Note: the PDK is modified. The flow below ran on ASAP7 with modified .lib files, in which the cells' delays, pin capacitances and power were randomly rescaled. The results are therefore not those of the original ASAP7. The other PDK files (.lef, .gds, wire RC) are unchanged.

$ cat src/rtl/uart_pkg.sv
// Shared types and helpers for the UART frame transmit path.
// Latency: n/a (declarations only).
// Backpressure: n/a.
package uart_pkg;

    typedef enum logic [2:0] {
        ST_IDLE,
        ST_LOAD,
        ST_WAIT_IDLE,
        ST_STROBE,
        ST_WAIT_ACK,
        ST_WAIT_DONE
    } tx_state_t;

    localparam logic [7:0] DEF_TERM_BYTE = 8'h0A;

    // Wide enough for the longest frame: 8 payload + checksum + terminator.
    localparam int IDX_W = 4;

    function automatic int frame_len(input int n_bytes, input int checksum_en);
        return n_bytes + checksum_en + 1;
    endfunction

endpackage

$ cat src/rtl/uart_frame_byte_sel.sv
// Picks the next frame byte: payload top byte, checksum, or terminator, by index.
// Latency: combinational.
// Backpressure: none; the caller decides when the selection is sampled.
module uart_frame_byte_sel
    import uart_pkg::*;
#(
    parameter int         N_BYTES     = 3,
    parameter int         CHECKSUM_EN = 0,
    parameter logic [7:0] TERM_BYTE   = DEF_TERM_BYTE
) (
    input  logic [IDX_W-1:0] idx,
    input  logic [7:0]       top_byte,
    input  logic [7:0]       csum,
    output logic [7:0]       sel_byte
);

    always_comb begin
        sel_byte = TERM_BYTE;
        if (idx < IDX_W'(N_BYTES)) begin
            sel_byte = top_byte;
        end else if ((CHECKSUM_EN != 0) && (idx == IDX_W'(N_BYTES))) begin
            sel_byte = csum;
        end
    end

endmodule

$ cat src/rtl/uart_frame_tx.sv
// Serialises one payload word into payload bytes (MSB first), optional XOR checksum, terminator.
// Latency: accept edge to first tx_en is 3 cycles when the byte core is idle.
// Backpressure: frame_ready low for the whole frame; each byte waits for tx_busy to clear.
module uart_frame_tx
    import uart_pkg::*;
#(
    parameter int         N_BYTES     = 3,
    parameter logic [7:0] TERM_BYTE   = DEF_TERM_BYTE,
    parameter int         CHECKSUM_EN = 0,
    parameter int         ACK_TIMEOUT = 255
) (
    input  logic                   clk,
    input  logic                   reset,
    input  logic [8*N_BYTES-1:0]   frame_data,
    input  logic                   frame_valid,
    output logic                   frame_ready,
    output logic                   frame_busy,
    output logic                   frame_done,
    output logic                   ack_err,
    output logic                   tx_en,
    output logic [7:0]             tx_data,
    input  logic                   tx_busy
);

    localparam int               PW       = 8 * N_BYTES;
    localparam logic [IDX_W-1:0] LAST_IDX = IDX_W'(frame_len(N_BYTES, CHECKSUM_EN) - 1);
    localparam int               TO_W     = (ACK_TIMEOUT < 1) ? 1 : $clog2(ACK_TIMEOUT + 1);
    localparam logic [TO_W-1:0]  TO_MAX   = TO_W'(ACK_TIMEOUT);

    tx_state_t        state;
    logic [PW-1:0]    shreg;
    logic [IDX_W-1:0] idx;
    logic [7:0]       csum;
    logic [TO_W-1:0]  to_cnt;
    logic [7:0]       sel_byte;

    uart_frame_byte_sel #(
        .N_BYTES     (N_BYTES),
        .CHECKSUM_EN (CHECKSUM_EN),
        .TERM_BYTE   (TERM_BYTE)
    ) u_byte_sel (
        .idx      (idx),
        .top_byte (shreg[PW-1 -: 8]),
        .csum     (csum),
        .sel_byte (sel_byte)
    );

    assign frame_busy = (state != ST_IDLE);

    always_ff @(posedge clk) begin
        if (reset) begin
            state       <= ST_IDLE;
            shreg       <= '0;
            idx         <= '0;
            csum        <= '0;
            to_cnt      <= '0;
            frame_ready <= 1'b1;
            frame_done  <= 1'b0;
            ack_err     <= 1'b0;
            tx_en       <= 1'b0;
            tx_data     <= 8'h00;
        end else begin
            tx_en      <= 1'b0;
            frame_done <= 1'b0;
            ack_err    <= 1'b0;
            case (state)
                ST_IDLE: begin
                    if (frame_valid && frame_ready) begin
                        shreg       <= frame_data;
                        csum        <= '0;
                        idx         <= '0;
                        frame_ready <= 1'b0;
                        state       <= ST_LOAD;
                    end
                end
                ST_LOAD: begin
                    // tx_data is held from here until the core has finished this byte.
                    tx_data <= sel_byte;
                    if (idx < IDX_W'(N_BYTES)) begin
                        csum <= csum ^ shreg[PW-1 -: 8];
                    end
                    state <= ST_WAIT_IDLE;
                end
                ST_WAIT_IDLE: begin
                    if (!tx_busy) begin
                        state <= ST_STROBE;
                    end
                end
                ST_STROBE: begin
                    tx_en  <= 1'b1;
                    to_cnt <= '0;
                    state  <= ST_WAIT_ACK;
                end
                ST_WAIT_ACK: begin
                    if (tx_busy) begin
                        state <= ST_WAIT_DONE;
                    end else if (to_cnt == TO_MAX) begin
                        // Core never picked up the byte: drop the rest of the frame.
                        ack_err     <= 1'b1;
                        frame_ready <= 1'b1;
                        state       <= ST_IDLE;
                    end else begin
                        to_cnt <= to_cnt + 1'b1;
                    end
                end
                ST_WAIT_DONE: begin
                    if (!tx_busy) begin
                        if (idx == LAST_IDX) begin
                            frame_done  <= 1'b1;
                            frame_ready <= 1'b1;
                            state       <= ST_IDLE;
                        end else begin
                            idx   <= idx + 1'b1;
                            shreg <= shreg << 8;
                            state <= ST_LOAD;
                        end
                    end
                end
                default: begin
                    frame_ready <= 1'b1;
                    state       <= ST_IDLE;
                end
            endcase
        end
    end

endmodule

$ cat config.mk
export PLATFORM = asap7
export DESIGN_NAME = uart_frame_tx
export DESIGN_NICKNAME = d
export VERILOG_FILES = /design/src/rtl/uart_pkg.sv /design/src/rtl/uart_frame_byte_sel.sv /design/src/rtl/uart_frame_tx.sv
export SDC_FILE = /design/constraint.sdc
export NUM_CORES = 1
export LEC_CHECK = 0
export BC_NLDM_LIB_FILES = /design/modified/asap7sc7p5t_AO_RVT_FF_nldm_211120.lib /design/modified/asap7sc7p5t_INVBUF_RVT_FF_nldm_220122.lib /design/modified/asap7sc7p5t_OA_RVT_FF_nldm_211120.lib /design/modified/asap7sc7p5t_SIMPLE_RVT_FF_nldm_211120.lib /design/modified/asap7sc7p5t_SEQ_RVT_FF_nldm_220123.lib
export BUFFER_PORTS_ARGS = -buffer_cell BUFx4_ASAP7_75t_R
export CAP_MARGIN = 25
export CORE_ASPECT_RATIO = 1.1
export CORE_MARGIN = 1.2
export CORE_UTILIZATION = 58
export CORNER = BC
export DETAILED_ROUTE_END_ITERATION = 10
export PLACE_DENSITY = 0.82
export SKIP_CTS_REPAIR_TIMING = 1
export SLEW_MARGIN = 10
export SYNTH_ARGS = -nofsm -noshare
export SYNTH_HDL_FRONTEND = slang
export SYNTH_SLANG_ARGS = --single-unit
$ cat constraint.sdc
# times in ps, capacitances in fF
create_clock -name clk -period 150 [get_ports clk]
set_input_delay 0 -clock clk [delete_from_list [all_inputs] [get_ports clk]]
set_output_delay 0 -clock clk [all_outputs]
set_load 1 [all_outputs]
$ cat asap7_excerpts/config.mk
# From asap7/config.mk (excerpt)
# The design's config.mk overrides what is set with ?=.
export DONT_USE_CELLS          = *x1p*_ASAP7* *xp*_ASAP7*
export DONT_USE_CELLS          += SDF* ICG*
export IO_PLACER_H             ?= M4
export IO_PLACER_V             ?= M5
export MIN_ROUTING_LAYER       ?= M2
export MIN_CLK_ROUTING_LAYER   ?= M4
export MAX_ROUTING_LAYER       ?= M7
$ cat asap7_excerpts/tech.lef
# From asap7/lef/asap7_tech_1x_201209.lef (excerpt)
LAYER M2
  TYPE ROUTING ;
  DIRECTION HORIZONTAL ;
  WIDTH 0.018 ;
  PITCH 0.045 0.036 ;
END M2
LAYER M3
  TYPE ROUTING ;
  DIRECTION VERTICAL ;
  PITCH 0.036 ;
  WIDTH 0.018 ;
END M3
LAYER M4
  TYPE ROUTING ;
  DIRECTION HORIZONTAL ;
  PITCH 0.048 ;
  WIDTH 0.024 ;
END M4
LAYER M5
  TYPE ROUTING ;
  DIRECTION VERTICAL ;
  PITCH 0.048 ;
  WIDTH 0.024 ;
END M5
LAYER M6
  TYPE ROUTING ;
  DIRECTION HORIZONTAL ;
  PITCH 0.064 ;
  WIDTH 0.032 ;
END M6
LAYER M7
  TYPE ROUTING ;
  DIRECTION VERTICAL ;
  PITCH 0.064 ;
  WIDTH 0.032 ;
  TYPE ROUTING ;
  DIRECTION VERTICAL ;
END M7
# From asap7/lef/asap7sc7p5t_28_R_1x_220121a.lef (excerpt)
SITE asap7sc7p5t
  CLASS CORE ;
  SIZE 0.054 BY 0.270 ;
END asap7sc7p5t
$ cat asap7_excerpts/setRC.tcl
# From asap7/setRC.tcl (excerpt)
# Resistance in kohm and capacitance in fF, per um of wire. Final timing uses extracted values instead.
set_layer_rc -layer M2 -resistance 4.62311E-02 -capacitance 1.84542E-01
set_layer_rc -layer M3 -resistance 3.63251E-02 -capacitance 1.53955E-01
set_layer_rc -layer M4 -resistance 2.03083E-02 -capacitance 1.89434E-01
set_layer_rc -layer M5 -resistance 1.93005E-02 -capacitance 1.71593E-01
set_layer_rc -layer M6 -resistance 1.18619E-02 -capacitance 1.76146E-01
set_layer_rc -layer M7 -resistance 1.25311E-02 -capacitance 1.47030E-01
set_wire_rc -signal -resistance 3.23151E-02 -capacitance 1.73323E-01
set_wire_rc -clock -resistance 5.13971E-02 -capacitance 1.44549E-01
$ cat asap7_excerpts/modified/cells.lib
/* Modified .lib (not the original ASAP7 values) */
/* Excerpt of the modified library that the flow read. Cells: for some kinds of gate, the type with
   the most total area after synthesis of run 1. It also covers part of the worst setup path after
   synthesis of run 1. Delay tables are given for some arcs of that path, cut to the rows and
   columns near its slews and loads. Where several tables fit an arc's edges, the slowest sets its
   delay; tables that set no delay on this path are left out. The other tables are samples, cut to
   their first index points. All files have the units and conditions of the first. Other cells,
   attributes and tables are omitted. */
/* /design/modified/asap7sc7p5t_AO_RVT_FF_nldm_211120.lib (modified) */
library (asap7sc7p5t_AO_RVT_FF_nldm_211120) {
  delay_model : table_lookup;
  capacitive_load_unit (1,ff);
  leakage_power_unit : "1pW";
  time_unit : "1ps";
  voltage_unit : "1V";
  nom_voltage : 0.77;
  lu_table_template (delay_template_7x7_x1) {
    variable_1 : input_net_transition;
    variable_2 : total_output_net_capacitance;
  }
  power_lut_template (power_template_7x7_x1) {
    variable_1 : input_transition_time;
    variable_2 : total_output_net_capacitance;
  }
  cell (AO21x1_ASAP7_75t_R) {
    area : 0.08748;
    pin (Y) {
      direction : output;
      function : "(A1 * A2) + (B)";
      max_capacitance : 46.08;
      timing () {
        related_pin : "B";
        timing_sense : positive_unate;
        timing_type : combinational;
        when : "(!A1 * A2)";
        cell_rise (delay_template_7x7_x1) {
          index_1 ("10, 20, 40");
          index_2 ("1.44, 2.88");
          values ( \
            "10.4538, 13.4015", \
            "12.0776, 15.0547", \
            "14.2159, 17.1863" \
          );
        }
      }
    }
    pin (A1) {
      direction : input;
      capacitance : 0.706809;
      rise_capacitance : 0.706809;
      fall_capacitance : 0.697221;
    }
    pin (A2) {
      direction : input;
      capacitance : 0.722957;
      rise_capacitance : 0.722957;
      fall_capacitance : 0.722761;
    }
    pin (B) {
      direction : input;
      capacitance : 0.723288;
      rise_capacitance : 0.714573;
      fall_capacitance : 0.723288;
    }
  }
  cell (AOI211x1_ASAP7_75t_R) {
    area : 0.17496;
    leakage_power () {
      value : 63.2415;
    }
    pin (Y) {
      direction : output;
      function : "(!A1 * !B * !C) + (!A2 * !B * !C)";
      max_capacitance : 46.08;
      internal_power () {
        related_pin : "C";
        when : "(!A1 * !A2 * !B)";
        rise_power (power_template_7x7_x1) {
          index_1 ("5, 10");
          index_2 ("0.72, 1.44, 2.88");
          values ( \
            "0.346706, 0.352752, 0.358197", \
            "0.338973, 0.343078, 0.34869" \
          );
        }
      }
    }
    pin (A1) {
      direction : input;
      capacitance : 1.04398;
      rise_capacitance : 1.03409;
      fall_capacitance : 1.04398;
    }
    pin (A2) {
      direction : input;
      capacitance : 1.13658;
      rise_capacitance : 1.11855;
      fall_capacitance : 1.13658;
    }
    pin (B) {
      direction : input;
      capacitance : 1.11158;
      rise_capacitance : 1.09299;
      fall_capacitance : 1.11158;
    }
    pin (C) {
      direction : input;
      capacitance : 1.20804;
      rise_capacitance : 1.20804;
      fall_capacitance : 1.20615;
    }
  }
}
/* /design/modified/asap7sc7p5t_INVBUF_RVT_FF_nldm_220122.lib (modified) */
library (asap7sc7p5t_INVBUF_RVT_FF_nldm_211120) {
  lu_table_template (delay_template_7x7_x1) {
    variable_1 : input_net_transition;
    variable_2 : total_output_net_capacitance;
  }
  cell (BUFx2_ASAP7_75t_R) {
    area : 0.0729;
    leakage_power () {
      value : 108.723;
    }
    pin (Y) {
      direction : output;
      function : "A";
      max_capacitance : 92.16;
      timing () {
        related_pin : "A";
        timing_sense : positive_unate;
        timing_type : combinational;
        cell_rise (delay_template_7x7_x1) {
          index_1 ("20, 40, 80");
          index_2 ("5.76, 11.52");
          values ( \
            "20.6742, 27.5008", \
            "24.0158, 30.9075", \
            "28.4277, 35.2684" \
          );
        }
      }
    }
    pin (A) {
      direction : input;
      capacitance : 0.675139;
      rise_capacitance : 0.675139;
      fall_capacitance : 0.674746;
    }
  }
  cell (INVx1_ASAP7_75t_R) {
    area : 0.04374;
    leakage_power () {
      value : 32.9424;
    }
    pin (Y) {
      direction : output;
      function : "!A";
      max_capacitance : 46.08;
      timing () {
        related_pin : "A";
        timing_sense : negative_unate;
        timing_type : combinational;
        cell_rise (delay_template_7x7_x1) {
          index_1 ("5, 10");
          index_2 ("0.72, 1.44");
          values ( \
            "4.22141, 5.82654", \
            "5.42272, 7.19338" \
          );
        }
      }
    }
    pin (A) {
      direction : input;
      capacitance : 0.676879;
      rise_capacitance : 0.676841;
      fall_capacitance : 0.676879;
    }
  }
}
/* /design/modified/asap7sc7p5t_OA_RVT_FF_nldm_211120.lib (modified) */
library (asap7sc7p5t_OA_RVT_FF_nldm_211120) {
  lu_table_template (delay_template_7x7_x1) {
    variable_1 : input_net_transition;
    variable_2 : total_output_net_capacitance;
  }
  power_lut_template (power_template_7x7_x1) {
    variable_1 : input_transition_time;
    variable_2 : total_output_net_capacitance;
  }
  cell (OA211x2_ASAP7_75t_R) {
    area : 0.11664;
    leakage_power () {
      value : 103.278;
    }
    pin (Y) {
      direction : output;
      function : "(A1 * B * C) + (A2 * B * C)";
      max_capacitance : 92.16;
      internal_power () {
        related_pin : "C";
        when : "(!A1 * A2 * B)";
        rise_power (power_template_7x7_x1) {
          index_1 ("5, 10, 20");
          index_2 ("1.44, 2.88, 5.76");
          values ( \
            "0.263639, 0.270531, 0.281139", \
            "0.261195, 0.267853, 0.278553", \
            "0.25816, 0.263785, 0.267066" \
          );
        }
      }
    }
    pin (A1) {
      direction : input;
      capacitance : 0.627753;
      rise_capacitance : 0.622501;
      fall_capacitance : 0.627753;
    }
    pin (A2) {
      direction : input;
      capacitance : 0.661686;
      rise_capacitance : 0.661278;
      fall_capacitance : 0.661686;
    }
    pin (B) {
      direction : input;
      capacitance : 0.50694;
      rise_capacitance : 0.50694;
      fall_capacitance : 0.499138;
    }
    pin (C) {
      direction : input;
      capacitance : 0.518823;
      rise_capacitance : 0.518823;
      fall_capacitance : 0.509405;
    }
  }
  cell (OA31x2_ASAP7_75t_R) {
    area : 0.2187;
    pin (Y) {
      direction : output;
      function : "(A1 * B1) + (A2 * B1) + (A3 * B1)";
      max_capacitance : 92.16;
      timing () {
        related_pin : "A3";
        timing_sense : positive_unate;
        timing_type : combinational;
        cell_rise (delay_template_7x7_x1) {
          index_1 ("5, 10, 20");
          index_2 ("1.44, 2.88, 5.76");
          values ( \
            "13.072, 15.032, 18.2258", \
            "13.944, 15.8636, 19.0913", \
            "15.9457, 17.8547, 21.0752" \
          );
        }
      }
    }
    pin (A1) {
      direction : input;
      capacitance : 1.13316;
      rise_capacitance : 1.11213;
      fall_capacitance : 1.13316;
    }
    pin (A2) {
      direction : input;
      capacitance : 1.13815;
      rise_capacitance : 1.11969;
      fall_capacitance : 1.13815;
    }
    pin (A3) {
      direction : input;
      capacitance : 1.34408;
      rise_capacitance : 1.34408;
      fall_capacitance : 1.34224;
    }
    pin (B1) {
      direction : input;
      capacitance : 0.64515;
      rise_capacitance : 0.64515;
      fall_capacitance : 0.636422;
    }
  }
}
/* /design/modified/asap7sc7p5t_SIMPLE_RVT_FF_nldm_211120.lib (modified) */
library (asap7sc7p5t_SIMPLE_RVT_FF_nldm_250407) {
  lu_table_template (delay_template_7x7) {
    variable_1 : input_net_transition;
    variable_2 : total_output_net_capacitance;
  }
  cell (AND3x1_ASAP7_75t_R) {
    area : 0.08748;
    cell_leakage_power : 99.3027;
    leakage_power () {
      value : 99.3027;
    }
    pin (Y) {
      direction : output;
      function : "(A * B * C)";
      max_capacitance : 46.08;
    }
    pin (A) {
      direction : input;
      capacitance : 0.561857;
      rise_capacitance : 0.561083;
      fall_capacitance : 0.561857;
    }
    pin (B) {
      direction : input;
      capacitance : 0.526704;
      rise_capacitance : 0.526704;
      fall_capacitance : 0.517097;
    }
    pin (C) {
      direction : input;
      capacitance : 0.555059;
      rise_capacitance : 0.555059;
      fall_capacitance : 0.544791;
    }
  }
  cell (AND4x1_ASAP7_75t_R) {
    area : 0.10206;
    pin (Y) {
      direction : output;
      function : "(A * B * C * D)";
      max_capacitance : 46.08;
      timing () {
        related_pin : "D";
        timing_sense : positive_unate;
        timing_type : combinational;
        cell_rise (delay_template_7x7) {
          index_1 ("5, 10");
          index_2 ("0.72, 1.44");
          values ( \
            "19.8174, 22.4736", \
            "20.3666, 23.0202" \
          );
        }
      }
    }
    pin (A) {
      direction : input;
      capacitance : 0.565527;
      rise_capacitance : 0.564494;
      fall_capacitance : 0.565527;
    }
    pin (B) {
      direction : input;
      capacitance : 0.527919;
      rise_capacitance : 0.527919;
      fall_capacitance : 0.518852;
    }
    pin (C) {
      direction : input;
      capacitance : 0.526415;
      rise_capacitance : 0.526415;
      fall_capacitance : 0.516544;
    }
    pin (D) {
      direction : input;
      capacitance : 0.541848;
      rise_capacitance : 0.541848;
      fall_capacitance : 0.531349;
    }
  }
  cell (NAND2x1_ASAP7_75t_R) {
    area : 0.08748;
    cell_leakage_power : 84.7064;
    leakage_power () {
      value : 84.7064;
    }
    pin (Y) {
      direction : output;
      function : "(!A) + (!B)";
      max_capacitance : 46.08;
      timing () {
        related_pin : "A";
        timing_sense : negative_unate;
        timing_type : combinational;
        cell_rise (delay_template_7x7) {
          index_1 ("5, 10");
          index_2 ("0.72, 1.44");
          values ( \
            "6.51415, 8.19605", \
            "7.89094, 9.58289" \
          );
        }
      }
    }
    pin (A) {
      direction : input;
      capacitance : 1.07898;
      rise_capacitance : 1.07898;
      fall_capacitance : 1.04531;
    }
    pin (B) {
      direction : input;
      capacitance : 1.08055;
      rise_capacitance : 1.07894;
      fall_capacitance : 1.08055;
    }
  }
  cell (NOR2x1_ASAP7_75t_R) {
    area : 0.08748;
    cell_leakage_power : 46.3316;
    leakage_power () {
      value : 46.3316;
    }
    pin (Y) {
      direction : output;
      function : "(!A * !B)";
      max_capacitance : 46.08;
      timing () {
        related_pin : "A";
        timing_sense : negative_unate;
        timing_type : combinational;
        cell_rise (delay_template_7x7) {
          index_1 ("5, 10");
          index_2 ("0.72, 1.44");
          values ( \
            "6.79579, 8.68784", \
            "8.01646, 9.9689" \
          );
        }
      }
    }
    pin (A) {
      direction : input;
      capacitance : 1.07855;
      rise_capacitance : 1.04222;
      fall_capacitance : 1.07855;
    }
    pin (B) {
      direction : input;
      capacitance : 1.09315;
      rise_capacitance : 1.09315;
      fall_capacitance : 1.09121;
    }
  }
  cell (OR4x1_ASAP7_75t_R) {
    area : 0.10206;
    cell_leakage_power : 55.315;
    leakage_power () {
      value : 55.315;
    }
    pin (Y) {
      direction : output;
      function : "(A) + (B) + (C) + (D)";
      max_capacitance : 46.08;
      timing () {
        related_pin : "A";
        timing_sense : positive_unate;
        timing_type : combinational;
        cell_rise (delay_template_7x7) {
          index_1 ("5, 10");
          index_2 ("0.72, 1.44, 2.88");
          values ( \
            "7.45113, 8.98959, 11.8749", \
            "8.51577, 10.0561, 12.9498" \
          );
        }
      }
    }
    pin (A) {
      direction : input;
      capacitance : 0.696346;
      rise_capacitance : 0.696346;
      fall_capacitance : 0.694703;
    }
    pin (B) {
      direction : input;
      capacitance : 0.650464;
      rise_capacitance : 0.638273;
      fall_capacitance : 0.650464;
    }
    pin (C) {
      direction : input;
      capacitance : 0.649074;
      rise_capacitance : 0.635646;
      fall_capacitance : 0.649074;
    }
    pin (D) {
      direction : input;
      capacitance : 0.66827;
      rise_capacitance : 0.65367;
      fall_capacitance : 0.66827;
    }
  }
  cell (XOR2x2_ASAP7_75t_R) {
    area : 0.16038;
    cell_leakage_power : 238.157;
    leakage_power () {
      value : 238.157;
    }
    pin (Y) {
      direction : output;
      function : "(A * !B) + (!A * B)";
      max_capacitance : 92.16;
      timing () {
        related_pin : "A";
        timing_sense : non_unate;
        timing_type : combinational;
        cell_rise (delay_template_7x7) {
          index_1 ("5, 10");
          index_2 ("1.44, 2.88");
          values ( \
            "17.3685, 19.3123", \
            "18.4717, 20.4187" \
          );
        }
      }
    }
    pin (A) {
      direction : input;
      capacitance : 1.0257;
      rise_capacitance : 0.946281;
      fall_capacitance : 1.0257;
    }
    pin (B) {
      direction : input;
      capacitance : 1.11419;
      rise_capacitance : 1.11419;
      fall_capacitance : 1.10746;
    }
  }
}
/* /design/modified/asap7sc7p5t_SEQ_RVT_FF_nldm_220123.lib (modified) */
library (asap7sc7p5t_SEQ_RVT_FF_nldm_220123) {
  lu_table_template (delay_template_7x7) {
    variable_1 : input_net_transition;
    variable_2 : total_output_net_capacitance;
  }
  power_lut_template (passive_power_template_7x1) {
    variable_1 : input_transition_time;
  }
  cell (DFFHQNx1_ASAP7_75t_R) {
    area : 0.2916;
    leakage_power () {
      value : 140.149;
    }
    pin (QN) {
      direction : output;
      function : "IQN";
      max_capacitance : 46.08;
      timing () {
        related_pin : "CLK";
        timing_sense : non_unate;
        timing_type : rising_edge;
        cell_rise (delay_template_7x7) {
          index_1 ("5, 10");
          index_2 ("2.88, 5.76");
          values ( \
            "26.3704, 32.0227", \
            "27.3248, 32.9898" \
          );
        }
      }
    }
    pin (CLK) {
      direction : input;
      capacitance : 0.553331;
      rise_capacitance : 0.548496;
      fall_capacitance : 0.553331;
      internal_power () {
        when : "(!D * !QN)";
        fall_power (passive_power_template_7x1) {
          index_1 ("5, 10, 20");
          values ( \
            "0.759136, 0.753008, 0.747554" \
          );
        }
      }
    }
    pin (D) {
      direction : input;
      capacitance : 0.658631;
      rise_capacitance : 0.658631;
      fall_capacitance : 0.656411;
    }
    ff (IQN,IQNN) {
      clocked_on : "CLK";
      next_state : "!D";
    }
  }
}
Results with the modified .lib:
* Word level (Yosys, flattened, before mapping)
Cells that the tools add are included.
** Operators by class
- Add/sub/neg operators :: 2
- $lt $le $gt $ge :: 1
- Eq/ne operators :: 16
- Multiplexer cells :: 28
- Bitwise gates (word level) :: 3
- Reduce and logical (&&, ||, !) cells :: 12
** Operators by type and width (number)
- 24-bit 2-to-1 mux :: 3
- 24-bit case mux with 2 select lines :: 1
- 8-bit 2-to-1 mux :: 3
- 3-bit case mux with 6 select lines :: 1
- 2-bit inequality test (second input constant) :: 8
- 8-bit case mux with 2 select lines :: 1
- 3-bit 2-to-1 mux :: 5
- 4-bit 2-to-1 mux :: 3
- 1-bit 2-to-1 mux :: 9
- 3-bit OR reduction :: 3
- 8-bit by 1-bit adder with 8-bit output (second input constant) :: 1
- 8-bit == test (second input constant) :: 1
- 4-bit case mux with 2 select lines :: 1
- 4-bit AND reduction :: 2
- 3-bit by 2-bit == test with 1-bit output (second input constant) :: 2
- 3-bit == test (second input constant) :: 2
- 6-bit AND reduction :: 1
- 4-bit by 1-bit adder with 4-bit output (second input constant) :: 1
- 4-bit by 2-bit == test with 1-bit output (second input constant) :: 1
- 4-bit by 2-bit < comparator with 1-bit output (second input constant) :: 1
- 1-bit case mux with 4 select lines :: 1
- 2-bit nonzero test :: 2
- 3-bit by 1-bit == test with 1-bit output (second input constant) :: 1
- 3-bit logical NOT :: 1
- other kinds (5) :: 7
** Storage, ports and cells
- Flip-flop bits (word level) :: 51
- Input bits :: 28
- Output and inout bits :: 13
- Logic and storage cells :: 71

* Logic depth before layout (Yosys ltp)
Gate-level depths: netlist of run 1.
- Depth in word-level cells :: 4
- Depth in mapped cells :: 7
- Depth with buffers taken out :: 5

* Modules after synthesis
Synthesis of run 1 repeated with hierarchy kept, for this count alone.
** Second synthesis, totals
- Cell total of the unflattened synthesis :: 358
- Area total of the unflattened synthesis :: 46.758 um2
** By module, submodules not included
- uart_frame_tx :: times used 1, cells an instance 347, area each 45.796 um2, sequential area each 17.204 um2
- uart_frame_byte_sel :: times used 1, cells an instance 11, area each 0.962 um2, sequential area each 0.000 um2

* Least setup slack after synthesis of run 1
Ideal clock, no wire load.
- Path type :: register to register
- Start point :: register state[2]
- End point :: register to_cnt[2]
- Setup time :: 9.3 ps
- Arrival :: 132.9 ps
- Data required time :: 140.7 ps
- Setup slack :: 7.8 ps
- Cell stages (with the launch flop) :: 7
- Path buffers :: 2
- Clock period less this slack :: 142.2 ps
- Cells stage by stage :: DFFHQNx1 BUFx2 AND3x1 AO21x1 BUFx6f AND4x1 OA31x2
** On the way
- Word-level cells in the longest chain between the ends :: 3
- Elaborated cells on any way between the ends :: 7
- Classes of those cells :: eq/ne: 4; mux: 1; reduce/logical: 2
** Ends and longest elaborated chain
- from (decl) :: line uart_frame_tx.sv:30 : tx_state_t state;
- from (signal assigned) :: line uart_frame_tx.sv:52 : state <= ST_IDLE;
- from (signal assigned) :: line uart_frame_tx.sv:73 : state <= ST_LOAD;
- from (signal assigned) :: line uart_frame_tx.sv:82 : state <= ST_WAIT_IDLE;
- 3-bit == test or 3-bit by 2-bit == test with 1-bit output (tied branches) :: line uart_frame_tx.sv:66 : case (state)
- 2-bit inequality test (no line) or 2-bit nonzero test (tied branches)
- 3-bit AND reduction (no line)
- to (signal assigned) :: line uart_frame_tx.sv:103 : to_cnt <= to_cnt + 1'b1;
- to (decl) :: line uart_frame_tx.sv:34 : logic [TO_W-1:0] to_cnt;
Parallel ways exist; a longest one is shown, timed or not.
A chain may end at the register's enable or synchronous reset.

* Final worst setup path of run 1
- Start point :: register state[2]
- End point :: register shreg[13]
** On the way
- Word-level cells in the longest chain between the ends :: 3
- Elaborated cells on any way between the ends :: 8
- Classes of those cells :: eq/ne: 4; mux: 1; reduce/logical: 3
** Ends and longest elaborated chain
- 3-bit == test or 3-bit logical NOT (tied branches) :: line uart_frame_tx.sv:66
- 2-bit inequality test (no line) or 2-bit nonzero test (tied branches)
- 4-bit AND reduction (no line)
- to (signal assigned) :: line uart_frame_tx.sv:69 : shreg <= frame_data;
- to (signal assigned) :: line uart_frame_tx.sv:114 : shreg <= shreg << 8;
- to (decl) :: line uart_frame_tx.sv:31 : logic [PW-1:0] shreg;
Parallel ways exist; a longest one is shown, timed or not.

* Cells and area after synthesis of run 1, for the excerpt's cell types
** Instances and area
- DFFHQNx1 :: number 51, area of all instances 14.872 um2
- AOI211x1 :: number 18, area of all instances 3.149 um2
- OA211x2 :: number 21, area of all instances 2.449 um2
- NAND2x1 :: number 21, area of all instances 1.837 um2
- AND3x1 :: number 17, area of all instances 1.487 um2
- NOR2x1 :: number 15, area of all instances 1.312 um2
- INVx1 :: number 27, area of all instances 1.181 um2
- BUFx2 :: number 12, area of all instances 0.875 um2
- OR4x1 :: number 7, area of all instances 0.714 um2
- AO21x1 :: number 8, area of all instances 0.700 um2
- OA31x2 :: number 3, area of all instances 0.656 um2
- AND4x1 :: number 6, area of all instances 0.612 um2
- XOR2x2 :: number 1, area of all instances 0.160 um2
- other types (19) :: number 73, area of all instances 8.223 um2
- total :: number 280, area of all instances 38.229 um2

* Cell delays on the worst setup path before layout of run 1
Ideal clock, no wire load.
** Start of the path
- Path type :: register to register
- Launch clock arrival :: 0.0 ps
** Arcs
- DFFHQNx1 :: timing arc CLK->QN, edge in and out rise->rise, slew at the input 0.0 ps, fanout 5, load 4.50 fF, cell delay 28.6 ps
- BUFx2 :: timing arc A->Y, edge in and out rise->rise, slew at the input 21.7 ps, fanout 10, load 6.58 fF, cell delay 21.9 ps
- AND3x1 :: timing arc A->Y, edge in and out rise->rise, slew at the input 19.9 ps, fanout 3, load 1.92 fF, cell delay 22.0 ps
- AO21x1 :: timing arc B->Y, edge in and out rise->rise, slew at the input 14.9 ps, fanout 1, load 1.56 fF, cell delay 11.5 ps
- BUFx6f :: timing arc A->Y, edge in and out rise->rise, slew at the input 9.5 ps, fanout 6, load 6.49 fF, cell delay 12.9 ps
- AND4x1 :: timing arc D->Y, edge in and out rise->rise, slew at the input 8.7 ps, fanout 1, load 1.34 fF, cell delay 22.5 ps
- OA31x2 :: timing arc A3->Y, edge in and out rise->rise, slew at the input 13.1 ps, fanout 1, load 0.66 fF, cell delay 13.5 ps
** At the end point
- Arrival :: 132.9 ps
- Data required time :: 140.7 ps
- Setup slack :: 7.8 ps

Results with the modified .lib:
==> results of run 1 <==
power by group:
group / internal, mW / switching (mW) / total, mW
Sequential: 0.755 / 0.105 / 0.860
Clock: 0.0836 / 0.176 / 0.260
Combinational: 0.641 / 0.444 / 1.09
how the worst max path moves through the flow:
stage	slack (ps)	to	cells past startpoint
after global placement	7	idx[3]	5
after floorplan	8	to_cnt[2]	6
after CTS	6	shreg[10]	6
after global routing	2	shreg[13]	6
final	4	shreg[13]	6
after detailed placement	5	idx[3]	5
cells in the final DEF (no fill, tap or decap), drive strengths merged:
cell,count
OAI21,4
NOR2,16
AND4,6
AND3,17
AOI22,2
OR2,2
DFFHQN,51
NAND2,21
OA31,3
AND5,1
AOI21,3
AO21,8
AO33,2
XOR2,1
BUF,118
AOI211,18
OR4,7
OA211,21
AO221,3
INV,30
NAND3,2
AO222,1
OAI22,6
OR3,8
AND2,14
OA21,14
flip-flops by register name, summed over array words and instances (netlist names):
signal	cells
shreg	24
to_cnt	8
tx_data	8
idx	4
state	3
ack_err	1
frame_done	1
frame_ready	1
tx_en	1
routing by layer:
metal	vias up	global-route usage [%]
M1	1193	-
M2	1558	16.89
M3	146	14.09
M4	28	2.659
M5	0	2.750
M6	0	0
M7	-	0
kinds of logic (layout without fill, tap and decap cells):
group	after synthesis	after routing	share of synthesized area, %
AO/OA/AOI/OAI	85	85	29.48
XOR/XNOR	1	1	0.4195
buffers and inverters	49	148	8.429
flip-flops	51	51	38.90
AND/OR/NAND/NOR	94	94	22.77
worst reg2reg max path: stages, from the launching register on:
cell,delay [ps]
DFFHQNx1,35
NOR2x2,15
OA211x2,23
OA21x2,15
BUFx6f,16
OA211x2,25
AOI211x1,9
cell type report:
class	count	area, um^2	share of cell area (%)
Clock buffer	5	0.3645	0.7512
Clock inverter	2	0.1604	0.3305
Inverter	28	1.239	2.554
Multi-Input combinational cell	180	20.14	41.50
Sequential cell	51	14.89	30.68
Tap cell	60	1.750	3.606
Timing Repair Buffer	113	9.987	20.58
==> metrics, run 1 <==
outcome completed; mean post-synth cell area 0.1365 um^2; M3 WL 385 um; vias in the first global route 2534; P&R area growth vs syn 26.93%; nets@finish 407; Worst path most repeated cell OA211x2; Fin. Hold Viols 0; normalized max-slew margin 77.63%; top sig layer M5; area of the core 62.11 um^2; Critical Path RT 180 ps; Setup WS post-layout 4.441 ps; hold slack 1.097 ps; Post-DP Area 44.41 um^2; crit path launch type flip-flop; crit end category flip-flop; Power Total 2.205 mW; setup tns final 0 ps; ys flop type DFFHQNx1; critical path class reg2reg; count leader, synth DFFHQNx1; Synth Warn # 1; Crit path buffers/inverters 1; Yosys top cell area share 38.90%; pwr dens 45440 nW/um^2; flop2flop setup slack 4 ps; R2R depth 6; Post-Syn Instances 280; worst skew pair latency 39 ps; GP Congestion 0.5450; hold path start frame_data[23]; CTS Root Cell BUFx2; DRC 0; largest net degree at the start of global routing 26; R2R Path Start state[2]; worst-path cell chain NOR2x2 > OA211x2 > OA21x2 > BUFx6f > OA211x2 > AOI211x1; Die ar. 110.7 um^2; Synth area leader DFFHQNx1; DPL Wire Length 496 um; placed cells 383; routed vias/inst 6.663; sequential share of the synthesized area 38.90%; post-route ant nets 0; ANT cells 0; IO buf count 40; RSZ-0062 raised after global routing no; R2R Path End shreg[13]; Post-synth top cells 51 x DFFHQNx1, 27 x INVx1, 21 x NAND2x1, 21 x OA211x2, 18 x AOI211x1; critical path startpoint state[2]; grt ovf 0; H-tree depth 2; Final Cycle Share 97.04%; routed wire length 746 um; Core Util, Final 78.12%; top cell family by delay on the critical path compound AO/OA/AOI/OAI gates; WL per Instance 1.699 um; proportion of layout cells with a drive suffix above 1 47.76%; CTS clk-pin slew, worst paths 32 ps; Worst path slowest cell DFFHQNx1; Worst Hold Depth 5; biggest cell delay along the critical path 35 ps; non-filler cells in the finished layout 439; CP Max Fanout 21; DR WL M4 59 um; leakage 33.12 nW; Total Routing Usage GR 7.449%; post-place setup slack 5.270 ps; fin crit period 145.6 ps; CTS tree built; worst vdd ir 12.69 mV; Final Skew 4.733 ps; Synth async-reset ratio 0%; Worst Tran Pin Value 71.59 ps; Synth cell types 32; Initial Util 61.55%; initial drt markers 75; Yosys reg bits 51; final instance area 48.52 um^2; CTS Buf Count 5; Site Rows 30; hold path endpoint shreg[23]; MaxCap Viol Count 0; IO Count 41; Longest Clk Path Bufs 2; first-pass GRT wire length 1084 um; Synth Cell Area 38.23 um^2; Fillers 281; f_max 6.870 GHz; Die Height 10.91 um; total vias in the final route 2925; TritonRoute pass-1 iters 4; CP arrival 175 ps; Synth area leaders DFFHQNx1 39%, AOI211x1 8.2%, OA211x2 6.4%, NAND2x1 4.8%, AND3x1 3.9%; Die Width 10.14 um; Synthesized Nets 308; final setup fails 0; CTS sink cnt 51; DRT M2 WL 276 um; max-slew violation count 0; worst hold path class in2reg
(Power assumes the default switching activity.)
==> inputs of run 2 (changes only) <==
==> constraint.sdc (replaced) <==
# times in ps, capacitances in fF
create_clock -name clk -period 150 [get_ports clk]
set_input_delay 15 -clock clk [delete_from_list [all_inputs] [get_ports clk]]
set_output_delay 15 -clock clk [all_outputs]
set_load 1 [all_outputs]
Results with the modified .lib:
==> run 2 against run 1 <==
  * Total power increased by 3.0%
  * Clock power is 30% higher
  * Sequential power barely moved
  * Clock skew is 0.91 ps lower
  * Critical endpoint is now shreg[10]
  * Cell count fell by 8.7%
  * Routed wire length shrank 9.7%
  * Global-route usage hardly changed
==> metrics, run 2 (synthesis results as in run 1) <==
Worst Hold Depth 3 (-2); Core Util, Final 74.08% (-4.0 points); worst hold path class in2reg; Die Height 10.91 um (unchanged); CTS clk-pin slew, worst paths 30 ps (about the same); routed wire length 674 um (-9.7%); IO buf count 40 (unchanged); Total Routing Usage GR 7.451% (about the same); WL per Instance 1.681 um (-1.1%); max reg flops 24 (unchanged); MaxCap Viol Count 0 (unchanged); R2R depth 6 (unchanged); largest net degree at the start of global routing 31 (+19%); CTS Root Cell BUFx2; TritonRoute pass-1 iters 4 (unchanged); R2R Path End shreg[10]; pwr dens 49380 nW/um^2 (+8.7%); outcome completed; R2R Path Start state[0]; Critical Path RT 180 ps (about the same); Internal 1.557 mW (+5.3%); clock share of power 14.9% (+3.1 points); Die Width 10.14 um (unchanged); Final Skew 3.821 ps (-0.9115 ps); Worst Tran Pin Value 49.77 ps (-21.82 ps); CTS tree built; CP Max Fanout 13 (-38%); fin crit period 145.6 ps (+0.02673 ps); first-pass GRT wire length 1101 um (+1.6%); Worst path most repeated cell OA211x2; total vias in the final route 2702 (-7.6%); worst-path cell chain NOR2x2 > OA211x2 > OA21x2 > BUFx6f > OA211x2 > AOI211x1; biggest cell delay along the critical path 38 ps (+3 ps); Final Cycle Share 97.06% (about the same); CTS Buf Count 5 (unchanged); routed vias/inst 6.738 (+1.1%); nets@finish 368 (-9.6%); leakage 31.45 nW (-5.0%); DPL Wire Length 498 um (+0.40%); worst vdd ir 11.92 mV (-6.1%); Die ar. 110.7 um^2 (unchanged); IO Count 41 (unchanged); hold path endpoint to_cnt[5]; post-route ant nets 0 (unchanged); flop2flop setup slack 4 ps (about the same); Regs by FF count shreg (24), to_cnt (8), tx_data (8); initial drt markers 71 (-5.3%); max-slew violation count 0 (unchanged); Initial Util 61.55% (unchanged); power share of the combinational group 47.4% (-1.8 points); worst skew pair latency 38 ps (about the same); Site Rows 30 (unchanged); normalized max-slew margin 84.45% (+6.8 points); Switch Pwr 715.0 uW (-1.5%); critical path class reg2reg; final setup fails 0 (unchanged); CTS sink cnt 51 (unchanged); sequential share of power 37.8% (-1.2 points); RSZ-0062 raised after global routing no; proportion of layout cells with a drive suffix above 1 41.64% (-6.1 points); CP arrival 176 ps (about the same); DRC 0 (unchanged); H-tree depth 2 (unchanged); grt ovf 0 (unchanged); vias in the first global route 2504 (-1.2%); Biggest register shreg; P&R area growth vs syn 20.37%; hold path start reset; Longest Clk Path Bufs 2 (unchanged); crit path launch type flip-flop; most frequent cells in the layout 51 x DFFHQNx1, 40 x BUFx4, 27 x INVx1, 21 x NAND2x1, 21 x OA211x2; Fin. Hold Viols 0 (unchanged); Worst path slowest cell DFFHQNx1; setup tns final 0 ps (unchanged); ANT cells 0 (unchanged); crit end category flip-flop; most common cell after layout, fill and taps aside DFFHQNx1; area of the core 62.11 um^2 (unchanged); Sw Ratio 31.47% (-1.4 points); f_max 6.869 GHz (about the same); GP Congestion 0.5501 (+0.94%)
==> run 2: cell count changes in the layout (fill, tap and decap cells not counted), sizes merged <==
cell,previous run,this run
INV,30,29
BUF,118,81
==> run 2: worst max path at each step <==
stage                   from          to  slack [ps]
floorplan           state[2]   to_cnt[2]           8
detailed placement  state[0]    shreg[9]           8
finish              state[0]   shreg[10]           4
global route        state[2]  frame_busy         0.6
CTS                 state[1]  frame_busy           5
global placement    state[0]    shreg[8]          11
==> run 2: cell type report <==
class | instances | area (um^2)
clock buffer | 7 | 0.6707
clock inverter | 1 | 0.08748
fill | 328 | 16.10
inverter | 28 | 1.239
multi-input combinational | 180 | 20.14
sequential | 51 | 14.87
tap | 60 | 1.750
timing repair buffer | 74 | 7.261
==> run 2: per-stage QoR <==
step / std cells / instance area, um^2 / hold slack, ps / total power, mW / worst slack [ps]
2_1_floorplan: 280 / 38.23 / 22.48 / 1.722 / 7.800
3_3_place_gp: 382 / 44.38 / 23.69 / 1.922 / 11.03
3_5_place_dp: 382 / 44.38 / 23.36 / 1.929 / 8.438
4_1_cts: 390 / 45.14 / -8.254 / 2.249 / 4.778
5_1_grt: 401 / 46.01 / 1.824 / 2.336 / 0.5909
6_report: 401 / 46.01 / 2.287 / 2.272 / 4.415
==> run 2: worst max-delay path, delay by kind of cell (launching register included) <==
family,cells,cell delay (ps)
AO/OA/AOI/OAI,4,67
buffers and inverters,1,14
flip-flops,1,38
AND/OR/NAND/NOR,1,14
==> run 2: per-layer routing <==
metal	vias up	GRT usage, %	wire [um]
M1	1116	-	-
M2	1436	18.03	268
M3	123	13.57	323
M4	27	2.247	60
M5	0	2.638	22
M6	0	0	0
M7	-	0	0
==> run 2: power by group through the flow <==
stage               clock network [mW]  registers, mW  logic (mW)
floorplan                            0          0.862       0.860
global placement                     0          0.882        1.04
detailed placement                   0          0.884        1.05
CTS                              0.341          0.861        1.05
global route                     0.356          0.866        1.11
finish                           0.338          0.858        1.08
==> inputs of run 3 (changes only) <==
Clock period 150 ps to 135 ps, I/O delays scaled along.
Results with the modified .lib:
==> run 3 against run 2 <==
  * The flow now finishes with violations (setup timing)
  * Total power up 20%
  * Core utilization up 5.0 points
  * Global-route usage up 0.54 points
  * Clock power up 17%
  * Die area unchanged
  * Maximum frequency up 3.7%
  * Worst setup slack worse by 9.9 ps
  * Clock skew up 0.61 ps
  * Cell count up 7.0%
  * Combinational power up 28%
  * Worst hold slack worse by 1.3 ps
  * Count of clock-buffer cells in the layout down 1
  * Critical path type unchanged
  * Largest cell class unchanged
==> metrics, run 3 (synthesis results as in run 1) <==
outcome finished with violations; failing checks setup timing; routed wire length 733 um (+8.8%); DPL Wire Length 530.8 um (+6.6%); IO Count 41 (unchanged); worst vdd ir 14.35 mV (+20%); DRC 0 (unchanged); Die ar. 110.7 um^2 (unchanged); critical path class reg2reg; CTS Root Cell BUFx2; Regs by FF count shreg (24), to_cnt (8), tx_data (8); max reg flops 24 (unchanged); placed cells 407 (+6.5%); Biggest register shreg; max-slew violation count 0 (unchanged); total vias in the final route 2831 (+4.8%); crit end category flip-flop; TritonRoute pass-1 iters 4 (unchanged); Core Util, Final 79.13% (+5.0 points); CTS tree built; final setup fails 31 (+31); pwr dens 55470 nW/um^2 (+12%); biggest cell delay along the critical path 33 ps (-5 ps); RSZ-0062 raised after global routing yes; area of the core 62.11 um^2 (unchanged); f_max 7.120 GHz (+3.7%); Crit path buffers/inverters 2 (+1); DR WL M4 66 um (+10%); grt ovf 0 (unchanged); worst skew pair latency 41 ps (+2 ps); Final Skew 4.430 ps (+0.6093 ps); Fin. Hold Viols 0 (unchanged); most frequent cells in the layout 49 x DFFHQNx1, 40 x BUFx3, 39 x BUFx4, 26 x INVx1, 21 x OA211x2; CTS Buf Count 5 (unchanged); proportion of layout cells with a drive suffix above 1 48.51% (+6.9 points); ANT cells 0 (unchanged); worst hold path class in2reg; worst-path cell chain NOR2x2 > OA211x2 > OA21x2 > BUFx6f > BUFx3 > NOR2x1 > OA21x2; Worst path most repeated cell OA21x2; Initial Util 61.55% (unchanged); Final Cycle Share 104.0% (+7.0 points); fin crit period 140.5 ps (-5.133 ps); GP Congestion 0.5455 (-0.84%); nets@finish 396 (+7.6%); largest net degree at the start of global routing 26 (-16%); vias in the first global route 2708 (+8.1%); WL per Instance 1.709 um (+1.7%); routed vias/inst 6.599 (-2.1%); normalized max-slew margin 78.95% (-5.5 points); CTS sink cnt 51 (unchanged); Critical Path RT 169 ps (-11 ps); post-route ant nets 0 (unchanged); leakage 36.68 nW (+17%); Site Rows 30 (unchanged); MaxCap Viol Count 0 (unchanged); most common cell after layout, fill and taps aside DFFHQNx1; CTS clk-pin slew, worst paths 35 ps (+5 ps); post-place setup slack -3.554 ps (-11.99 ps); Setup WS post-layout -5.452 ps (-9.867 ps); P&R area growth vs syn 28.57%; top cell family by delay on the critical path compound AO/OA/AOI/OAI gates; Worst Tran Pin Value 67.37 ps (+17.60 ps); non-filler cells in the finished layout 429 (+7.0%); H-tree depth 2 (unchanged); Fillers 288 (-12%); M3 WL 372 um (+15%); IO buf count 40 (unchanged); Die Width 10.14 um (unchanged); Die Height 10.91 um (unchanged); CP arrival 174 ps (about the same); CP Max Fanout 8 (-5); initial drt markers 103 (+45%); DRT M2 WL 267 um (-0.37%); Total Routing Usage GR 7.988% (+0.54 points); crit path launch type flip-flop; first-pass GRT wire length 1170 um (+6.3%); Worst path slowest cell DFFHQNx2; Longest Clk Path Bufs 2 (unchanged)
==> run 3: changes by cell type in the layout (fill, tap and decap cells not counted), sizes merged <==
cell and delta:
INV +1, BUF +27
==> run 3: worst register-to-register path: cells and delay by family, from the launching register on <==
| kind | cells | stage delay (ps) |
|---|---|---|
| AO/OA/AOI/OAI | 3 | 52 |
| buffers and inverters | 2 | 29 |
| flip-flops | 1 | 33 |
| AND/OR/NAND/NOR | 2 | 19 |
==> run 3: through the flow <==
stage | setup TNS [ps] | hold WS, ps | area [um^2] | total power, mW
4_1_cts | -109.3 | -2.863 | 47.63 | 2.623
3_5_place_dp | -14.53 | 23.58 | 46.80 | 2.249
5_1_grt | -156.7 | 0.2128 | 49.15 | 2.800
3_3_place_gp | -3.977 | 23.57 | 46.80 | 2.236
6_report | -65.53 | 1.018 | 49.15 | 2.726
2_1_floorplan | -3.561 | 22.48 | 38.24 | 1.915
==> run 3: path summary, 6_finish.rpt <==
path | depth (start not counted) | startpoint | endpoint | slack [ps]
hold / removal | 4 | frame_data[13] | shreg[13] | 1
hold reg to reg | 1 | to_cnt[3] | to_cnt[3] | 24
setup reg to reg | 7 | state[0] | shreg[7] | -5
setup / recovery | 7 | state[0] | shreg[7] | -5
==> run 3: per-layer routing <==
metal	track usage, %	up-vias	part of all wire, %
M1	-	1172	-
M7	0	-	0
M2	17.64	1489	36
M6	0	0	0
M4	3.034	29	9.0
M3	15.64	139	51
M5	2.564	2	3.5
==> run 3: report_power, final <==
group          leakage, nW  internal [mW]  total (mW)  switching, mW
registers             7.79          0.839       0.950          0.110
clock network        0.755          0.181       0.395          0.214
logic                 28.1          0.848        1.38          0.533
==> run 3: cell type report <==
cell class	instances	area, um^2	share of cell area, %
clock buffer	6	0.5978	1.216
clock inverter	2	0.2333	0.4746
inverter	28	1.283	2.611
multi-input combinational	180	20.31	41.32
sequential	51	14.90	30.32
tap	60	1.750	3.560
timing repair buffer	102	10.07	20.50
